## config.mk

```make
export PLATFORM = asap7
export DESIGN_NAME = wb_ibus_dbus_arbiter
export DESIGN_NICKNAME = d
export VERILOG_FILES = /design/src/rtl/wb_ibus_dbus_arbiter.sv
export SDC_FILE = /design/constraint.sdc
export NUM_CORES = 1
export LEC_CHECK = 0
export BUFFER_PORTS_ARGS = -buffer_cell BUFx3_ASAP7_75t_R
export CORE_UTILIZATION = 29
export CORNER = TC
export DETAILED_ROUTE_END_ITERATION = 12
export PLACE_DENSITY = 0.95
export REMOVE_ABC_BUFFERS = 1
export SLEW_MARGIN = 20
export SYNTH_ARGS = -nofsm -noshare
export SYNTH_HDL_FRONTEND = slang
export SYNTH_SLANG_ARGS = --single-unit
```

## constraint.sdc

```tcl
# times in ps, capacitances in fF
create_clock -name wb_clk_i -period 425 [get_ports wb_clk_i]
set_clock_uncertainty 15 [all_clocks]
set_input_delay 21.25 -clock wb_clk_i [delete_from_list [all_inputs] [get_ports wb_clk_i]]
set_output_delay 21.25 -clock wb_clk_i [all_outputs]
set_load 2 [all_outputs]
```

## src/rtl/wb_ibus_dbus_arbiter.sv

```systemverilog
// -----------------------------------------------------------------------------
// wb_ibus_dbus_arbiter
//
// Merges the Atom core's IBUS and DBUS Wishbone master ports onto one shared
// Wishbone master port. One requester is granted at a time. The grant is held
// for the whole bus cycle, and ack/data are returned only to the granted side.
//
// Parameters:
//   TIMEOUT_CYCLES  watchdog limit, in cycles, for an unacknowledged granted
//                   cycle (0 = watchdog disabled)
//
// Build option:
//   ARB_ROUND_ROBIN_EN  defined   -> simultaneous requests alternate, starting
//                                    with IBUS after reset
//                       undefined -> DBUS wins every tie
//
// Ports:
//   wb_clk_i, wb_rst_i       clock, asynchronous active-high reset
//   ibus_wb_*                IBUS slave-side port (read only)
//   dbus_wb_*                DBUS slave-side port (read/write)
//   m_wb_*                   shared master port towards memory/interconnect
//   timeout_o                one-cycle pulse when the watchdog ends a cycle
// -----------------------------------------------------------------------------
module wb_ibus_dbus_arbiter #(
  parameter int unsigned TIMEOUT_CYCLES = 0
) (
  input  logic        wb_clk_i,
  input  logic        wb_rst_i,
  // IBUS
  input  logic [31:0] ibus_wb_adr_i,
  output logic [31:0] ibus_wb_dat_o,
  input  logic        ibus_wb_cyc_i,
  input  logic        ibus_wb_stb_i,
  output logic        ibus_wb_ack_o,
  // DBUS
  input  logic [31:0] dbus_wb_adr_i,
  input  logic [31:0] dbus_wb_dat_i,
  output logic [31:0] dbus_wb_dat_o,
  input  logic        dbus_wb_cyc_i,
  input  logic        dbus_wb_stb_i,
  input  logic        dbus_wb_we_i,
  input  logic [3:0]  dbus_wb_sel_i,
  output logic        dbus_wb_ack_o,
  // Shared master port
  output logic [31:0] m_wb_adr_o,
  output logic [31:0] m_wb_dat_o,
  input  logic [31:0] m_wb_dat_i,
  output logic        m_wb_cyc_o,
  output logic        m_wb_stb_o,
  output logic        m_wb_we_o,
  output logic [3:0]  m_wb_sel_o,
  input  logic        m_wb_ack_i,
  // Watchdog
  output logic        timeout_o
);

  localparam logic [1:0] IDLE  = 2'd0;
  localparam logic [1:0] GNT_I = 2'd1;
  localparam logic [1:0] GNT_D = 2'd2;

  logic [1:0] gnt_q, gnt_d;
  logic       ibus_req, dbus_req;
  logic       tie_to_ibus;
  logic       gnt_cyc;      // cyc of the currently granted requester
  logic       timeout_hit;

  assign ibus_req = ibus_wb_cyc_i & ibus_wb_stb_i;
  assign dbus_req = dbus_wb_cyc_i & dbus_wb_stb_i;

  always_comb begin
    gnt_cyc = 1'b0;
    case (gnt_q)
      GNT_I:   gnt_cyc = ibus_wb_cyc_i;
      GNT_D:   gnt_cyc = dbus_wb_cyc_i;
      default: gnt_cyc = 1'b0;
    endcase
  end

`ifdef ARB_ROUND_ROBIN_EN
  // Remembers who was served last; resets to DBUS so IBUS wins the first tie.
  logic last_dbus_q, last_dbus_d;

  always_comb begin
    last_dbus_d = last_dbus_q;
    if (gnt_q == IDLE) begin
      if (gnt_d == GNT_I) last_dbus_d = 1'b0;
      if (gnt_d == GNT_D) last_dbus_d = 1'b1;
    end
  end

  always_ff @(posedge wb_clk_i or posedge wb_rst_i) begin
    if (wb_rst_i) last_dbus_q <= 1'b1;
    else          last_dbus_q <= last_dbus_d;
  end

  assign tie_to_ibus = last_dbus_q;
`else
  assign tie_to_ibus = 1'b0;
`endif

  generate
    if (TIMEOUT_CYCLES > 0) begin : g_wd
      localparam int unsigned WD_W = $clog2(TIMEOUT_CYCLES + 1);

      logic [WD_W-1:0] wd_cnt_q, wd_cnt_d;

      always_comb begin
        wd_cnt_d = wd_cnt_q;
        if (gnt_q == IDLE)    wd_cnt_d = '0;
        else if (!m_wb_ack_i) wd_cnt_d = wd_cnt_q + WD_W'(1);
      end

      always_ff @(posedge wb_clk_i or posedge wb_rst_i) begin
        if (wb_rst_i) wd_cnt_q <= '0;
        else          wd_cnt_q <= wd_cnt_d;
      end

      // A real ack, or an abort by the requester, takes precedence.
      assign timeout_hit = gnt_cyc & ~m_wb_ack_i &
                           (wd_cnt_q == WD_W'(TIMEOUT_CYCLES - 1));
    end else begin : g_no_wd
      assign timeout_hit = 1'b0;
    end
  endgenerate

  always_comb begin
    gnt_d = gnt_q;
    case (gnt_q)
      IDLE: begin
        if (ibus_req && dbus_req) gnt_d = tie_to_ibus ? GNT_I : GNT_D;
        else if (ibus_req)        gnt_d = GNT_I;
        else if (dbus_req)        gnt_d = GNT_D;
      end
      GNT_I, GNT_D: begin
        if (m_wb_ack_i || !gnt_cyc || timeout_hit) gnt_d = IDLE;
      end
      default: gnt_d = IDLE;
    endcase
  end

  always_ff @(posedge wb_clk_i or posedge wb_rst_i) begin
    if (wb_rst_i) gnt_q <= IDLE;
    else          gnt_q <= gnt_d;
  end

  always_comb begin
    m_wb_adr_o    = '0;
    m_wb_dat_o    = '0;
    m_wb_cyc_o    = 1'b0;
    m_wb_stb_o    = 1'b0;
    m_wb_we_o     = 1'b0;
    m_wb_sel_o    = '0;
    ibus_wb_ack_o = 1'b0;
    dbus_wb_ack_o = 1'b0;
    ibus_wb_dat_o = m_wb_dat_i;
    dbus_wb_dat_o = m_wb_dat_i;
    timeout_o     = timeout_hit;
    case (gnt_q)
      GNT_I: begin
        m_wb_adr_o    = ibus_wb_adr_i;
        m_wb_sel_o    = '1;
        m_wb_cyc_o    = ibus_wb_cyc_i & ~timeout_hit;
        m_wb_stb_o    = ibus_wb_stb_i & ~timeout_hit;
        ibus_wb_ack_o = (m_wb_ack_i & ibus_wb_cyc_i) | timeout_hit;
        if (timeout_hit) ibus_wb_dat_o = '0;
      end
      GNT_D: begin
        m_wb_adr_o    = dbus_wb_adr_i;
        m_wb_dat_o    = dbus_wb_dat_i;
        m_wb_we_o     = dbus_wb_we_i;
        m_wb_sel_o    = dbus_wb_sel_i;
        m_wb_cyc_o    = dbus_wb_cyc_i & ~timeout_hit;
        m_wb_stb_o    = dbus_wb_stb_i & ~timeout_hit;
        dbus_wb_ack_o = (m_wb_ack_i & dbus_wb_cyc_i) | timeout_hit;
        if (timeout_hit) dbus_wb_dat_o = '0;
      end
      default: ;
    endcase
  end

endmodule

```

Word-level counts from Yosys, hierarchy flattened

Cells that the tools add are included.

$add $sub $neg: 0
Multipliers: 0
Div/mod/pow operators: 0
$lt $le $gt $ge: 0
Equality and inequality tests: 4
Shifts and indexed selects: 0
Multiplexer cells: 13
Bitwise operators: 4
Reductions and logical operators: 6

Operator list:

| cell                                                | number |
|---|---|
| one-hot mux 32 bit (2 select lines)                 | 1 |
| 2-to-1 mux 32 bit                                   | 1 |
| 2-to-1 mux 2 bit                                    | 4 |
| one-hot mux 4 bit (2 select lines)                  | 1 |
| bitwise AND 1 bit                                   | 4 |
| inequality test 4 bit, second input constant        | 1 |
| one-hot mux 1 bit (2 select lines)                  | 2 |
| one-hot mux 2 bit (2 select lines)                  | 1 |
| 2-to-1 mux 1 bit                                    | 3 |
| equality test 2 x 1 -> 1 bit, second input constant | 1 |
| equality test 2 bit, second input constant          | 1 |
| zero test 2 bit                                     | 1 |
| inequality test 2 bit, second input constant        | 1 |
| AND reduction 2 bit                                 | 1 |
| OR reduction 2 bit                                  | 1 |
| logical AND 1 bit                                   | 1 |
| zero test 1 bit                                     | 1 |
| logical OR 1 bit                                    | 1 |

Register bits: 2
Latch bits: 0
Memory bits (writable): 0
Bits in read-only memories: 0
Output and inout port bits: 138
Logic and storage cells: 28
Memories: 0

Depth between registers and ports, before layout

Gate-level depths: netlist of the first run.

Word-level depth: 6
Gate-level depth with buffers: 5

Least setup slack after synthesis of the first run

Ideal clock, no wire load.

Path kind: register to output
From: register gnt_q[1]
To: output m_wb_adr_o[10]
Data arrival time: 182.2 ps
Path slack: 206.6 ps
Stages on the path, launching flop included: 6
Path buffers: 2
Cells stage by stage: DFFASRHQNx1 > INVx4 > AND2x4 > BUFx12f > BUFx12f > AO22x2

Word-level cells in the longest chain between the ends: 2

Ends and longest elaborated chain:

| element                                                             | RTL line | text |
|---|---|---|
| start, declared                                                     | 61       | `logic [1:0] gnt_q, gnt_d;` |
| start signal, assigned                                              | 143      | `else gnt_q <= gnt_d;` |
| equality test 2 bit or equality test 2 x 1 -> 1 bit (tied branches) | 158      | `case (gnt_q)` |
| one-hot mux 32 bit (2 select lines) (*)                             | 158      |  |
| end, declared                                                       | 45       | `output logic [31:0] m_wb_adr_o,` |

Every way passes the cells marked *; elsewhere a longest branch is shown, timed or not.

Final worst setup path of the first run

From: register gnt_q[1]
To: output m_wb_adr_o[29]

The elaborated chain is that of the path after synthesis.

==> metrics, run 1 <==
row count=27; clock group share of total power=0.099; Nets=around 420; PwrDens=roughly 3600 nW/um2; Final Non-Filler Cells=approximately 330; cells after synthesis=between 150 and 200; final hold vios=0; Initial Utilization=0.305; leading cell types in the layout, fill and taps excluded=BUFx3, AND3x1, AO22x2; syn avg cell area=about 0.1 um2; final core occ=0.511; # diodes=0; setup ws final=about 110 ps; Yosys top cell by area=BUFx2; Max IR drop VDD=about 0.53 mV; leakage power=31.8 nW; Hold Path Sink=gnt_q[0]; Peak Freq=3220 MHz; CP Launch Type=flip-flop; pins over their slew limit=0; post-route cell area=about 28 um2; Setup WS pre-CTS=151 ps; normalized max-slew margin=0.758; post-placement cell count=about 330; total chip power=around 100 uW; width of the die=~9.6 um; Crit Path Max Fanout=38; global route overflow=0; Inserted Clock Buffers=3; Cell Area, Placed=27.8 um2; Largest register FFs=2; R2R setup slack=roughly 190 ps; RR Endpoint=gnt_q[0]; path depth of the worst reg2reg path=3; biggest regs=gnt_q (2); Final min period=approximately 310 ps; status=finished clean; Port Buf Inserts=180; fillers=277; Worst Hold Class=input port to flip-flop; sum of negative setup slack=0 ps; cts repair resizes=0; Routed Antenna Nets=0; Pint=64.0 uW; drt first pass iters=3; DR vias=2176; Switching Power=between 30 and 40 uW; worst r2r src=gnt_q[0]; CP required=389 ps; DRC=0; min-delay src=dbus_wb_cyc_i; die area=roughly 90 um2; max-cap check violation count=0; commonest non-fill, non-tap cell in the layout=BUFx3; top cells by area, synth=BUFx2, AO22x2, AND3x1, BUFx12f, DFFASRHQNx1; H-tree depth=1; die height=9.61 um; Worst-path clk slew=around 7.3 ps; Avg WL per Cell=roughly 3.2 um; Seq pwr share=0.053; worst hold slack=2.09 ps; sequential area share after synthesis=0.0451; first-pass GRT wire length=approximately 1400 um; Tot GR Track Use=0.131; combinational share of power=0.848; Synth cell types=20; Bufs on Longest Clock Path=2; TritonCTS clock tree=done; largest net degree at the start of global routing=39; switch share=0.375; Worst EP arrival=around 270 ps; RSZ-0062 raised after global routing=no; CP Class=flip-flop to output port; Iter 0 DRT Violations=12; Ys Warns=1; gpl congestion=slightly above 0.6; Sink Count=2; area of the core=55.1 um2; final cycle utilization of the critical path=0.731; root buffer cell=BUFx2; worst skew pair latency=33 ps; post-synthesis register bit count=2; # setup viols final=0; area grow syn2layout=67.6%; Hold Crit Depth=3; Post-Synthesis Cell Area=about 17 um2; Critical Path End Type=output port; vias in the first global route=around 2100; Yosys top cell area share=0.312; Top reg by flops=gnt_q; Via density=between 6 and 7; detailed-route wire length=1050 um; share of cells above drive strength 1=0.805; detailed placer's ending HPWL=945 um; worst slew pin tran=slightly below 80 ps; num ports=about 280
==> Yosys cell counts (all sizes together) <==
library cell,number
BUF,79
AND3,35
AO22,34
AND2,4
AO21,4
INV,4
DFFASRHQN,2
NAND2,2
AND4,1
AO32,1
OA211,1
TIEHI,1
TIELO,1
==> power groups by stage <==
stage          sequential, mW  combinational [mW]  clock (mW)
2_1_floorplan         0.00687              0.0345           0
3_3_place_gp          0.00549              0.0863           0
3_5_place_dp          0.00554              0.0871           0
4_1_cts               0.00550              0.0876      0.0102
5_1_grt               0.00558              0.0901      0.0111
6_report              0.00548              0.0869      0.0101
==> routing by layer <==
metal	GRT usage	up-vias	wire, um
M7	0	-	0
M2	0.163	925	210
M3	0.145	266	251
M5	0.173	74	243
M4	0.151	156	278
M1	-	749	-
M6	0.0932	6	64
==> repair_timing <==
| action | 4_1_cts | 5_1_grt |
|---|---|---|
| hold endpoints to repair | 2 | 0 |
| hold buffers | 2 | 0 |
| setup buffers | 0 | 0 |
==> worst max-delay path by stage <==
stage	start	to	slack (ps)	cells after the start
after floorplan	gnt_q[0]	m_wb_adr_o[29]	134	3
after global placement	gnt_q[1]	m_wb_adr_o[21]	158	4
after detailed placement	gnt_q[1]	m_wb_adr_o[1]	151	4
after CTS	gnt_q[1]	m_wb_adr_o[1]	116	4
after global routing	gnt_q[1]	m_wb_adr_o[31]	104	4
final	gnt_q[1]	m_wb_adr_o[29]	114	4
==> cells by family (layout without fill, tap and decap cells) <==
family | count (synthesis) | count (layout) | synth area share
DFF | 2 | 2 | 0.0451
and+or+nand+nor | 42 | 42 | 0.226
AOI/OAI and AO/OA | 40 | 40 | 0.326
other | 2 | 3 | 0.00520
buffers and inverters | 83 | 190 | 0.397
==> critical path: stages, from the launching register on <==
cell and delay [ps]:
DFFASRHQNx1 78, INVx4 44, AND2x4 50, AO22x1 38
BUFx3 20
==> cell type report <==
type	count	area, um2	area share
multi-input combinational	82	9.29	0.330
clock buffer	3	0.219	0.00776
tie	3	0.131	0.00466
timing repair buffer	183	16.0	0.567
inverter	4	0.233	0.00828
tap	54	1.57	0.0559
sequential	2	0.758	0.0269
Power figures use the tool's default switching activity.
==> inputs of run 2 (changes only) <==
- CORE_UTILIZATION: 29 -> 24
- PLACE_DENSITY: 0.95 -> 0.88
- clock period: 425 -> 270 ps (I/O delays scaled with it)
==> metrics, run 2 (synthesized netlist as in run 1, its figures left out) <==
status=finished clean (unchanged); Critical Path Slowest Stage Cell=DFFASRHQNx1 (unchanged); normalized max-slew margin=0.760 (was 0.758); PwrDens=5680 nW/um2 (was 3640 nW/um2); detailed placer's ending HPWL=1060 um (was 945 um); M2 wire length=224 um (was 210 um); Crit path buffers/inverters=3 (was 2); crit path from=gnt_q[1] (unchanged); gpl congestion=0.610 (was 0.613); final hold vios=0 (unchanged); Sink Count=2 (unchanged); Initial Utilization=0.250 (was 0.305); share of cells above drive strength 1=0.809 (was 0.805); H-tree depth=1 (unchanged); CP Launch Type=flip-flop (unchanged); Port Buf Inserts=180 (unchanged); # setup viols final=0 (unchanged); first-pass GRT wire length=1530 um (was 1380 um); Nets=425 (was 419); area of the core=67.4 um2 (was 55.1 um2); die height=10.4 um (was 9.61 um); num ports=278 (unchanged); Avg WL per Cell=3.38 um (was 3.17 um); Final min period=~260 ps; area grow syn2layout=71.7% (was 67.6%); vias in the first global route=2136 (was 2121); DR WL M3=239 um (was 251 um); leakage power=32.5 nW (was 31.8 nW); Inserted Clock Buffers=3 (unchanged); Setup WS pre-CTS=40.6 ps (was 151 ps); TritonCTS clock tree=done (unchanged); routed wl M4=297 um (was 278 um); Worst-path clk slew=7 ps (about the same); Critical Path End Type=output port (unchanged); root buffer cell=BUFx2 (unchanged); worst r2r src=gnt_q[1] (was gnt_q[0]); Via density=6.30 (was 6.57); worst skew pair latency=33 ps (about the same); fillers=358 (was 277); worst slew pin tran=76.8 ps (was 77.4 ps); setup ws final=7.95 ps (was 114 ps); Routed Antenna Nets=0 (unchanged); pins over their slew limit=0 (unchanged); Tot GR Track Use=0.125 (was 0.131); max-cap check violation count=0 (unchanged); global route overflow=0 (unchanged); leading cell types in the layout, fill and taps excluded=BUFx3, AND3x1, AO22x2 (unchanged); die area=108 um2 (was 92.4 um2); Iter 0 DRT Violations=27 (was 12); # diodes=0 (unchanged); final cycle utilization of the critical path=0.971; CP required=242 ps (was 389 ps); biggest regs=gnt_q (2) (unchanged); row count=30 (was 27); DR vias=2160 (was 2176); commonest non-fill, non-tap cell in the layout=BUFx3 (unchanged); detailed-route wire length=1160 um (was 1050 um); Peak Freq=between 3000 and 4000 MHz; Worst Hold Class=input port to flip-flop (unchanged); kind of cell adding the most delay to the critical path=buffers and inverters (was flip-flops); Worst EP arrival=234 ps (was 274 ps); DRC=0 (unchanged); total chip power=164 uW (was 102 uW); drt first pass iters=3 (unchanged); sum of negative setup slack=0 ps (unchanged); min-delay src=dbus_wb_stb_i (was dbus_wb_cyc_i); width of the die=10.4 um (was 9.61 um); Top reg by flops=gnt_q (unchanged); largest net degree at the start of global routing=39 (unchanged); crit-path cells=INVx4 -> BUFx4 -> AND3x1 -> BUFx3 (was INVx4 -> AND2x4 -> AO22x1 -> BUFx3); CP peak stage delay=74 ps (was 78 ps); Bufs on Longest Clock Path=2 (unchanged); Max IR drop VDD=0.940 mV (was 0.526 mV); Largest register FFs=2 (unchanged); Crit Path Max Fanout=36 (was 38); CP Class=flip-flop to output port (unchanged); RSZ-0062 raised after global routing=no (unchanged)
-- run 2: stage by stage --
step,instances,instance area (um2),hold WS (ps),util
after floorplan,91,10.4,-17.5,-
final,343,28.9,1.36,0.429
after global routing,343,28.9,0.393,0.429
after detailed placement,333,28.1,-0.850,0.417
after global placement,333,28.1,-1.61,0.417
after CTS,342,28.7,1.53,0.427
-- run 2: where the power goes --
part / leakage [nW] / total [mW] / internal, mW / switching [mW]
Sequential: 0.313 / 0.00834 / 0.00704 / 0.00130
Combinational: 32.0 / 0.140 / 0.0847 / 0.0552
Clock: 0.205 / 0.0155 / 0.0111 / 0.00447
-- run 2: per-layer routing --
metal | vias to the layer above | GRT usage | share of wire
M4 | 146 | 0.157 | 0.26
M2 | 939 | 0.146 | 0.19
M5 | 59 | 0.210 | 0.28
M3 | 247 | 0.109 | 0.21
M7 | - | 0 | 0
M6 | 8 | 0.0747 | 0.058
M1 | 761 | - | -
-- run 2: cell type report --
type	instances	area, um2	area share
Tie cell	3	0.131	0.00455
Multi-Input combinational cell	82	9.32	0.323
Sequential cell	2	0.758	0.0263
Tap cell	60	1.75	0.0606
Inverter	4	0.233	0.00808
Timing Repair Buffer	189	16.5	0.570
Clock buffer	3	0.219	0.00758
-- run 2: worst paths after layout --
check | cells past startpoint | slack [ps] | to
setup / recovery | 4 | 8 | m_wb_dat_o[2]
hold / removal | 2 | 1 | gnt_q[1]
setup reg to reg | 4 | 52 | gnt_q[1]
max in group asynchronous | 5 | 209 | gnt_q[0]
hold reg to reg | 3 | 99 | gnt_q[0]
min in group asynchronous | 5 | 16 | gnt_q[1]
-- run 2: timing repair --
item | 4_1_cts | 5_1_grt
hold buffers | 6 | 0
endpoints found under the hold margin | 3 | 0
setup buffers | 0 | 1
setup endpoints to repair | 0 | 42
resized for setup | 0 | 2
